<file path="config.mk">
export PLATFORM = ihp-sg13g2
export DESIGN_NAME = urp_pcie_egress_fifo
export DESIGN_NICKNAME = d
export VERILOG_FILES = /design/src/rtl/urp_pcie_pkg.sv /design/src/rtl/urp_pcie_fifo_mem.sv /design/src/rtl/urp_pcie_egress_fifo.sv
export SDC_FILE = /design/constraint.sdc
export NUM_CORES = 1
export LEC_CHECK = 0
export ABC_CLOCK_PERIOD_IN_PS = 1400
export BUFFER_PORTS_ARGS = -buffer_cell sg13g2_buf_2
export CORE_MARGIN = 20
export CORE_UTILIZATION = 55
export DETAILED_ROUTE_END_ITERATION = 16
export GPL_ROUTABILITY_DRIVEN = 0
export GPL_TIMING_DRIVEN = 0
export PLACE_DENSITY = 0.76
export RECOVER_POWER = 100
export SLEW_MARGIN = 20
export SYNTH_ARGS = -nofsm -noshare
export SYNTH_HDL_FRONTEND = slang
export SYNTH_SLANG_ARGS = --single-unit
</file>
<file path="constraint.sdc">
create_clock -name clk -period 1.4 [get_ports clk]
set_input_delay 0.07 -clock clk [delete_from_list [all_inputs] [get_ports clk]]
set_output_delay 0.07 -clock clk [all_outputs]
set_load 0.01 [all_outputs]
</file>
<file path="src/rtl/urp_pcie_pkg.sv">
// urp_pcie_pkg: shared widths and types for the URP PCIe egress path
package urp_pcie_pkg;
  localparam int URP_PCIE_DATA_SIZE = 224;
  typedef logic [URP_PCIE_DATA_SIZE-1:0] urp_pcie_data_t;
endpackage

</file>
<file path="src/rtl/urp_pcie_fifo_mem.sv">
// urp_pcie_fifo_mem: unreset register array, one write port, asynchronous read port
module urp_pcie_fifo_mem
  import urp_pcie_pkg::*;
#(
  parameter int DATA_SIZE = URP_PCIE_DATA_SIZE,
  parameter int DEPTH = 8
) (
  input  logic                     clk,
  input  logic                     we,
  input  logic [$clog2(DEPTH)-1:0] waddr,
  input  logic [DATA_SIZE-1:0]     wdata,
  input  logic [$clog2(DEPTH)-1:0] raddr,
  output logic [DATA_SIZE-1:0]     rdata
);
  logic [DATA_SIZE-1:0] mem [DEPTH];
  // write the accepted word into its slot
  always_ff @(posedge clk)
    if (we) mem[waddr] <= wdata;
  assign rdata = mem[raddr];
endmodule

</file>
<file path="src/rtl/urp_pcie_egress_fifo.sv">
// urp_pcie_egress_fifo: FWFT elastic buffer behind the PCIe arbiter; level stats under URP_PCIE_FIFO_STATS_EN
module urp_pcie_egress_fifo
  import urp_pcie_pkg::*;
#(
  parameter int DATA_SIZE = URP_PCIE_DATA_SIZE,
  parameter int DEPTH = 8
) (
  input  logic                   clk,
  input  logic                   rst,
  input  logic                   src_valid_i,
  output logic                   src_ready_o,
  input  logic [DATA_SIZE-1:0]   src_data_i,
  output logic                   dst_valid_o,
  input  logic                   dst_ready_i,
  output logic [DATA_SIZE-1:0]   dst_data_o
`ifdef URP_PCIE_FIFO_STATS_EN
  ,
  output logic [$clog2(DEPTH):0] level_o,
  output logic [$clog2(DEPTH):0] max_level_o
`endif
);
  localparam int AW = $clog2(DEPTH);
  localparam logic [AW:0] FULL = (AW+1)'(DEPTH);
  logic [AW-1:0] wr_ptr, rd_ptr;
  logic [AW:0] count, count_next;
  logic push, pop;
  logic [DATA_SIZE-1:0] rdata;
  assign src_ready_o = !rst && count != FULL;
  assign dst_valid_o = count != '0;
  assign push = src_valid_i && src_ready_o;
  assign pop = dst_valid_o && dst_ready_i;
  assign dst_data_o = dst_valid_o ? rdata : '0;
  // occupancy after this edge
  always_comb count_next = count + (AW+1)'(push) - (AW+1)'(pop);
  // pointers advance independently; occupancy tracks push/pop balance
  always_ff @(posedge clk or posedge rst)
    if (rst) begin
      wr_ptr <= '0;
      rd_ptr <= '0;
      count <= '0;
    end else begin
      wr_ptr <= wr_ptr + AW'(push);
      rd_ptr <= rd_ptr + AW'(pop);
      count <= count_next;
    end
  urp_pcie_fifo_mem #(.DATA_SIZE(DATA_SIZE), .DEPTH(DEPTH)) u_mem (
    .clk(clk),
    .we(push),
    .waddr(wr_ptr),
    .wdata(src_data_i),
    .raddr(rd_ptr),
    .rdata(rdata)
  );
`ifdef URP_PCIE_FIFO_STATS_EN
  assign level_o = count;
  // high-water mark of occupancy since reset
  always_ff @(posedge clk or posedge rst)
    if (rst) max_level_o <= '0;
    else if (count_next > max_level_o) max_level_o <= count_next;
`endif
endmodule
</file>
==> metrics.txt, run 1 <==
status=finished, violations left; failing checks=max-fanout violations, negative setup slack; WP data arrival=2.16 ns; final setup fails=1725; Top delay family on crit path=buffers and inverters; Critical Path Sink Type=flop; area of the multi-input gates=between 50000 and 60000 um^2; via total after detailed routing=between 60000 and 70000; n_taps=0; nets=10300; Max Cap Viol=0; internal power=just under 0.2 W; biggest area consumer among synthesized cells=dfrbpq_1; CP Max Fanout=8; max-fanout violation count=1; Final HPWL DP=266000 um; register area share after synthesis=55.5%; Clock Sinks=1802; I/O pin total=around 450; Final period util=132%; mean routed wirelength per cell=36.4 um; DRC viols=0; worst vdd ir=approximately 32 mV; largest net degree at the start of global routing=17; die area=334000 um^2; clk_skew=0.00945 ns; Worst-Skew Late Latency=0.44 ns; die height=578 um; combinational power share=36.0%; TritonCTS clock tree=built; clock buffer depth=4; critical-path cell list=buf_8 -> buf_2 -> a21o_2 -> buf_8 -> nor4_2 -> buf_8 -> buf_16 -> buf_4 -> buf_16 -> buf_1 -> mux2_1; Clk pwr share=20.1%; share of cells above drive strength 1=15.5%; DR pass1 iterations=6; Post-Synthesis Cells=6908; antenna violations before repair=4; Place WS=-1.21 ns; Clk pin slew, worst setup/hold paths=0.03 ns; Period minus WS final=1.85 ns; Final ANT Viol Nets=0; Slew Viols, Final=0; Sw Ratio=25.5%; post-synth top area share=55.5%; Yosys cell types=32; Die Wd=578 um; Root Driver=buf_16; Final Hold Viols=0; vias in the first global route=64400; synthesized cell area=159000 um^2; CP required=between 1.5 and 2 ns; Cell Rows=141; power density over cell area=1230 nW/um^2; H-tree lvl count=6; HP Class=in -> reg; Worst slew margin=~85%; All-Layer GR Usage=about 13%; Mean Syn Cell Area=23.0 um^2; fill count=11000; routed wire length=367000 um; Net Switching=0.0657 W; Commonest cells post-synth=dfrbpq_1 (1802), mux2_1 (1792), o21ai_1 (901); Starting Density=55.5%; largest cells by area after synthesis=dfrbpq_1 (55%), mux2_1 (20%), o21ai_1 (5.1%); total congestion overflow=0; kind of critical path=reg -> reg; Final WS setup=-0.446 ns; vias per inst=6.13; I/O Buffers=approximately 230; Critical Path Start Type=flop; Top FF cell, synth=dfrbpq_1; Core Footprint=about 290000 um^2; LEAKAGE=7060 nW; Buf+Inv Stages, Crit Path=8; most frequent cell after synthesis=dfrbpq_1; Pwr Total=0.258 W; RSZ-0062 raised after global routing=yes; slew at the pin with the worst max-slew slack=0.374 ns; crit-path max cell delay=0.22 ns; Fin Setup TNS=-423.68 ns; Max Freq=between 0.5 and 0.6 GHz; area post-placement=178000 um^2; #FFs+latches synth=1802; first-pass GRT wire length=524000 um; Starting DRT DRC Count=around 3500; CTS Buf Count=307; Final Cell Area=209000 um^2; Antenna Cells=0; post-layout util=roughly 73%; Reg area=88300 um^2; Yosys Warn Count=1; Reg power frac=43.9%; CP most frequent cell=buf_8; synth-to-layout area growth=31.4%; Critical-path top delay cell=mux2_1
==> metal layers <==
metal	track usage [%]	vias to the layer above	wire, um
Metal5	0.0231	-	348
Metal4	0.503	35	13200
Metal3	21.5	1717	159000
Metal2	32.7	29600	195000
Metal1	-	30500	-
==> cell type report <==
type	count	share of cell area, %
buffer	776	8.68
timing repair buffer	1049	8.17
inverter	4	0.0113
sequential	1802	42.2
clock buffer	338	7.33
multi-input combinational	4317	27.4
tie	1792	6.22
==> through the flow <==
step	std cells	hold slack, ns
floorplan	8699	0.175
global placement	8927	0.306
detailed placement	9407	0.307
CTS	9993	0.0372
global route	10100	0.0605
finish	10100	0.163
==> final timing paths <==
| path | startpoint | to | slack (ns) | cells after the start |
|---|---|---|---|---|
| worst max-delay path | count[3]$_DFF_PP0_ | u_mem.mem[2][193]$_DFFE_PP_ | -0.45 | 11 |
| worst min-delay path | src_valid_i | count[1]$_DFF_PP0_ | 0.16 | 5 |
| worst max register to register | count[3]$_DFF_PP0_ | u_mem.mem[2][193]$_DFFE_PP_ | -0.45 | 11 |
| worst min register to register | rd_ptr[2]$_DFF_PP0_ | rd_ptr[2]$_DFF_PP0_ | 0.31 | 1 |
| max in group asynchronous | rst | count[1]$_DFF_PP0_ | 0.71 | 4 |
| min in group asynchronous | rst | wr_ptr[1]$_DFF_PP0_ | 0.36 | 3 |
==> state kept, by name, indices dropped and copies added (netlist names) <==
| register | cells |
|---|---|
| rd_ptr | 3 |
| u_mem.mem | 1792 |
| wr_ptr | 3 |
| count | 4 |
==> worst reg2reg max path: cells and delay by family (launching register included) <==
| family | cells | stage delay, ns |
|---|---|---|
| flip-flops | 1 | 0.19 |
| multiplexers | 1 | 0.22 |
| buffers and inverters | 8 | 1.06 |
| AND/OR/NAND/NOR | 1 | 0.12 |
| AO/OA/AOI/OAI | 1 | 0.14 |
==> power groups by stage <==
stage	clock network, W	logic, W	registers, W
after floorplan	0	0.0472	0.110
after global placement	0	0.0675	0.112
after detailed placement	0	0.0719	0.113
after CTS	0.0517	0.0840	0.113
after global routing	0.0536	0.0990	0.115
final	0.0518	0.0929	0.113
==> cells in the final DEF, fill, tap and decap left out, types with 123 or more instances in the layout <==
master and n:
buf_4 123, and3_1 168, buf_1 446, buf_2 361, nand2b_1 901, mux2_1 1792, buf_8 323, tiehi 1792
buf_16 681, a22oi_1 450, dlygate4sd3_1 229, dfrbpq_1 1798, o21ai_1 901
==> kinds of logic (layout without fill, tap and decap cells) <==
family,count (synthesis),in the layout,synth area share (%)
DFF,1802,1802,55.5
AOI/OAI and AO/OA,1358,1358,8.26
xor gates and xnor gates,6,6,0.0547
other,1,1792,0.00456
muxes,1792,1792,20.4
buffers and inverters,788,2167,8.58
and+or+nand+nor,1161,1161,7.18
==> timing repair <==
item                                    in CTS  in global routing
gates resized for setup                   1046                415
endpoints found under the setup margin    1992               1949
hold buffers                               229                  0
setup buffers                               22                 85
pin swaps                                  206                404
endpoints found under the hold margin     1804                  0
Power figures use the tool's default switching activity.
==> inputs of run 2 (changes only) <==
--- a/config.mk
+++ b/config.mk
@@ -5,7 +5,7 @@
 export SDC_FILE = /design/constraint.sdc
 export NUM_CORES = 1
 export LEC_CHECK = 0
-export ABC_CLOCK_PERIOD_IN_PS = 1400
+export ABC_CLOCK_PERIOD_IN_PS = 2100
 export BUFFER_PORTS_ARGS = -buffer_cell sg13g2_buf_2
 export CORE_MARGIN = 20
 export CORE_UTILIZATION = 55
==> constraint.sdc (replaced) <==
create_clock -name clk -period 2.1 [get_ports clk]
set_input_delay 0.105 -clock clk [delete_from_list [all_inputs] [get_ports clk]]
set_output_delay 0.105 -clock clk [all_outputs]
set_load 0.01 [all_outputs]
==> run 2 against run 1 <==
Compared with the run above: the run ends with max-fanout violations unresolved; clock power decreased by 33%; hold slack improved by 0.15 ns; clock skew is 0.0019 ns higher; die area stayed put; flip-flop and latch count stayed put; fmax decreased by 9.1%; highest routed layer unchanged; worst setup slack better by 0.52 ns; critical endpoint is now u_mem.mem[3][222]$_DFFE_PP_; combinational power shrank 46%; count of clock-buffer cells in the layout stayed put.
==> metrics.txt, run 2 (synthesis gave the netlist of run 1 again) <==
nets=around 10000; final setup fails=0; max-fanout violation count=1; Clock Sinks=1802; Period minus WS final=2.03 ns; clock buffer depth=4; Final WS setup=between 0.06 and 0.07 ns; total congestion overflow=0; Largest register FFs=1792; share of cells above drive strength 1=12.8%; clk_skew=between 0.01 and 0.015 ns; largest register by flop count=u_mem.mem; CP required=around 2.4 ns; I/O Buffers=228; Worst slew margin=86.3%; first-pass GRT wire length=slightly above 500000 um; Max Freq=0.492 GHz; routed wire length=358000 um; Final Hold Viols=0; Reg power frac=47.0%; top flop regs=u_mem.mem (1792), count (4); status=finished, violations left; DR pass1 iterations=5; vias in the first global route=about 64000; Net Switching=0.0416 W; Clk pin slew, worst setup/hold paths=0.03 ns; H-tree lvl count=6; Core Footprint=287000 um^2; CP Max Fanout=8; combinational power share=31.5%; Sw Ratio=between 20% and 30%; Slew Viols, Final=0; Max Cap Viol=0; TritonCTS clock tree=built; All-Layer GR Usage=between 10% and 20%; Critical Path Sink Type=flop; Final period util=96.7%; vias per inst=6.07; kind of critical path=reg -> reg; Starting Density=55.5%; Critical Path Start Type=flop; Final HPWL DP=266000 um; via total after detailed routing=roughly 60000; worst vdd ir=21.6 mV; Die Wd=578 um; power density over cell area=827 nW/um^2; Root Driver=buf_16; Starting DRT DRC Count=3466; DRC viols=0; Pwr Total=0.160 W; Place WS=-0.511 ns; RSZ-0062 raised after global routing=yes; antenna violations before repair=9; die area=334000 um^2; internal power=0.119 W; I/O pin total=about 450; n_taps=0; largest net degree at the start of global routing=17; failing checks=max-fanout violations; leading cell type in the layout, fill and taps excluded=dfrbpq_1; fill count=12400; most frequent cells in the layout=dfrbpq_1 (1802), mux2_1 (1792), tiehi (1792); Clk pwr share=21.5%; synth-to-layout area growth=21.9%; WP data arrival=2.35 ns; Cell Rows=141; LEAKAGE=7450 nW; mean routed wirelength per cell=35.8 um; Final ANT Viol Nets=0; HP Class=reg -> reg; CTS Buf Count=307; Worst-Skew Late Latency=around 0.44 ns; slew at the pin with the worst max-slew slack=approximately 0.34 ns; die height=578 um
==> run 2: cell type report <==
| type | count | area [um^2] | share of cell area [%] |
|---|---|---|---|
| antenna | 2 | 10.9 | 0.00561 |
| buffer | 784 | 9270 | 4.78 |
| clock buffer | 338 | 15300 | 7.90 |
| inverter | 4 | 23.6 | 0.0122 |
| multi-input combinational | 4317 | 57200 | 29.5 |
| sequential | 1802 | 88300 | 45.5 |
| tie | 1792 | 13000 | 6.70 |
| timing repair buffer | 943 | 10900 | 5.61 |
==> run 2: through the flow <==
stage          TNS, ns  cell area, um^2  instances  util (%)  hold WS [ns]
6_report             0           194000       9982      67.7         0.312
5_1_grt         -0.247           194000       9981      67.7         0.209
4_1_cts        -0.0177           198000       9972      69.1         0.188
3_5_place_dp   -115.19           178000       9407      62.0         0.307
3_3_place_gp         0           174000       8927      60.8         0.306
2_1_floorplan        0           172000       8699         -         0.245
==> run 2: worst paths after layout <==
| path | from | end | slack [ns] | depth (start not counted) |
|---|---|---|---|---|
| worst max-delay path | count[2]$_DFF_PP0_ | u_mem.mem[3][222]$_DFFE_PP_ | 0.07 | 12 |
| worst min-delay path | u_mem.mem[3][56]$_DFFE_PP_ | u_mem.mem[3][56]$_DFFE_PP_ | 0.31 | 1 |
| worst max register to register | count[2]$_DFF_PP0_ | u_mem.mem[3][222]$_DFFE_PP_ | 0.07 | 12 |
| worst min register to register | u_mem.mem[3][56]$_DFFE_PP_ | u_mem.mem[3][56]$_DFFE_PP_ | 0.31 | 1 |
| max in group asynchronous | rst | count[1]$_DFF_PP0_ | 1.33 | 4 |
| min in group asynchronous | rst | wr_ptr[1]$_DFF_PP0_ | 0.44 | 3 |
==> run 2: metal layers <==
metal   vias to the layer above  routed length, um  track usage, %
Metal5                        -                267          0.0210
Metal3                     1608             158000            21.4
Metal4                       27              13100           0.493
Metal2                    28700             187000            32.2
Metal1                    30200                  -               -
==> run 2: power by group through the flow <==
stage	logic, W	registers, W	clock network (W)
2_1_floorplan	0.0314	0.0735	0
3_3_place_gp	0.0450	0.0749	0
3_5_place_dp	0.0480	0.0756	0
4_1_cts	0.0503	0.0754	0.0345
5_1_grt	0.0546	0.0765	0.0357
6_report	0.0505	0.0755	0.0345
==> run 2: worst max-delay path, cell delays in order, from the launching register on <==
cell      delay, ns
dfrbpq_1       0.17
buf_1          0.08
buf_2          0.13
nor3_2         0.07
a21o_2         0.16
buf_8          0.09
nor3_2         0.15
buf_16         0.13
buf_16         0.08
buf_4          0.21
buf_16         0.14
buf_1          0.27
mux2_1         0.24
==> run 2: repair_timing <==
action	4_1_cts	5_1_grt
gates resized for setup	380	232
setup buffers	0	1
endpoints found under the setup margin	587	284
endpoints found under the hold margin	1802	0
pin swaps	6	55
hold buffers	227	0
==> inputs of run 3 (changes only) <==
--- a/config.mk
+++ b/config.mk
@@ -12,7 +12,7 @@
 export DETAILED_ROUTE_END_ITERATION = 16
 export GPL_ROUTABILITY_DRIVEN = 0
 export GPL_TIMING_DRIVEN = 0
-export PLACE_DENSITY = 0.76
+export PLACE_DENSITY = 0.85
 export RECOVER_POWER = 100
 export SLEW_MARGIN = 20
 export SYNTH_ARGS = -nofsm -noshare
==> run 3 against run 2 <==
Compared with the run above: the flow finishes with violations (max-fanout violations, negative setup slack); hold slack about the same; worst setup slack lost 0.11 ns; non-clock buffer count increased by 6; power grew 1.2%; sequential power barely moved; sequential share of layout area shrank 0.12 points; final cell count barely moved; global-route usage up 0.48 points; flip-flop and latch count did not move; critical path type is now in -> reg; largest cell class unchanged; largest power group unchanged.
==> metrics.txt, run 3 (synthesis gave the netlist of run 1 again) <==
status=finished, violations left; failing checks=max-fanout violations, negative setup slack; I/O Buffers=228; Buf+Inv Stages, Crit Path=9; die area=334000 um^2; register-to-register setup slack=around 0.08 ns; clk_skew=0.0123 ns; crit-path max cell delay=0.40 ns; top flop regs=u_mem.mem (1792), count (4); All-Layer GR Usage=13.8%; routed wire length=375000 um; Root Driver=buf_16; synth-to-layout area growth=22.2%; Fin Setup TNS=-0.857 ns; share of cells above drive strength 1=13.3%; Pwr Total=0.162 W; nets=10200; WP data arrival=2.46 ns; die height=578 um; Worst slew margin=86.5%; Critical Path Start Type=input pin; H-tree lvl count=6; I/O pin total=454; Period minus WS final=2.14 ns; Cell Rows=approximately 140; final setup fails=60; first-pass GRT wire length=536000 um; max-fanout violation count=1; Final ANT Viol Nets=0; Largest register FFs=~1800; Final WS setup=-0.0387 ns; Die Wd=578 um; kind of critical path=in -> reg; critical-path cell list=dlygate4sd3_1 -> buf_2 -> nand2b_2 -> dlygate4sd3_1 -> a21o_2 -> buf_8 -> nor4_2 -> buf_8 -> buf_16 -> buf_4 -> buf_1 -> buf_1 -> mux2_1; CTS Buf Count=307; Core Footprint=287000 um^2; Slew Viols, Final=0; DRC viols=0; Clock Sinks=1802; Clk pin slew, worst setup/hold paths=0.02 ns; largest net degree at the start of global routing=17; Antenna Cells=0; Starting DRT DRC Count=4827; LEAKAGE=between 7000 and 8000 nW; DR pass1 iterations=5; Max Cap Viol=0; clock buffer depth=4; Worst-Skew Late Latency=0.45 ns; vias in the first global route=between 60000 and 70000; CP Max Fanout=8; leading cell type in the layout, fill and taps excluded=dfrbpq_1; Final period util=102%; antenna violations before repair=5; total congestion overflow=0; Final Hold Viols=0; CP required=2.42 ns; Starting Density=between 50% and 60%; n_taps=0; Non-Filler Instances=9986; TritonCTS clock tree=built; vias per inst=6.39; Max Freq=0.468 GHz; HP Class=reg -> reg; Final HPWL DP=~270000 um; power density over cell area=835 nW/um^2; largest register by flop count=u_mem.mem; total placed cells including tap cells=9405; via total after detailed routing=between 60000 and 70000; Hold WS=around 0.31 ns; worst vdd ir=slightly above 40 mV; RSZ-0062 raised after global routing=yes; mean routed wirelength per cell=37.6 um; Critical-path top delay cell=dlygate4sd3_1; Critical Path Sink Type=flop; most frequent cells in the layout=dfrbpq_1 (1800), mux2_1 (1792), tiehi (1792); Top delay family on crit path=buffers and inverters; slew at the pin with the worst max-slew slack=0.339 ns
-- run 3: cell count changes in the layout (fill, tap and decap cells not counted), moves of 17 or more --
cell	before	now
buf_1	613	591
and3_1	184	162
buf_4	112	140
and3_2	40	62
buf_8	87	104
buf_2	631	612
-- run 3: worst paths after layout --
check                                               start                           to  cells past startpoint
worst max register to register         count[2]$_DFF_PP0_  u_mem.mem[2][185]$_DFFE_PP_                     12
min in group asynchronous                             rst          wr_ptr[1]$_DFF_PP0_                      3
max in group asynchronous                             rst           count[1]$_DFF_PP0_                      4
worst min register to register  u_mem.mem[7][6]$_DFFE_PP_    u_mem.mem[7][6]$_DFFE_PP_                      1
worst max-delay path                          src_valid_i  u_mem.mem[2][185]$_DFFE_PP_                     13
worst min-delay path            u_mem.mem[7][6]$_DFFE_PP_    u_mem.mem[7][6]$_DFFE_PP_                      1
-- run 3: timing repair --
item,CTS,global route
pin swaps,19,63
gates resized for setup,435,283
hold buffers,228,0
setup buffers,2,7
endpoints found under the hold margin,1802,0
endpoints found under the setup margin,597,390
-- run 3: layout make-up --
cell class / instances / area [um^2]
tie cells: 1792 / 13000
flip-flops and latches: 1802 / 88300
multi-input cells: 4317 / 57200
inverters: 4 / 23.6
repair buffers: 952 / 11300
fillers: 11600 / 92100
clock buffers: 338 / 15300
plain buffers: 781 / 9420
-- run 3: report_power, final --
group / internal [W] / switching (W)
Sequential: 0.0698 / 0.00608
Combinational: 0.0262 / 0.0258
Clock: 0.0234 / 0.0112
-- run 3: stage by stage --
stage,instance area (um^2),utilization (%),setup slack (ns)
after floorplan,172000,-,0.870
after global placement,174000,60.8,0.222
after detailed placement,178000,62.0,-0.494
after CTS,198000,69.2,-0.0132
after global routing,194000,67.9,-0.0602
final,194000,67.9,-0.0387
-- run 3: routing by layer --
metal   vias to the layer above  track usage [%]  routed length, um
Metal2                    30900             34.0             194000
Metal3                     2653             21.3             159000
Metal5                        -           0.0401                456
Metal4                       31            0.970              21500
Metal1                    30200                -                  -
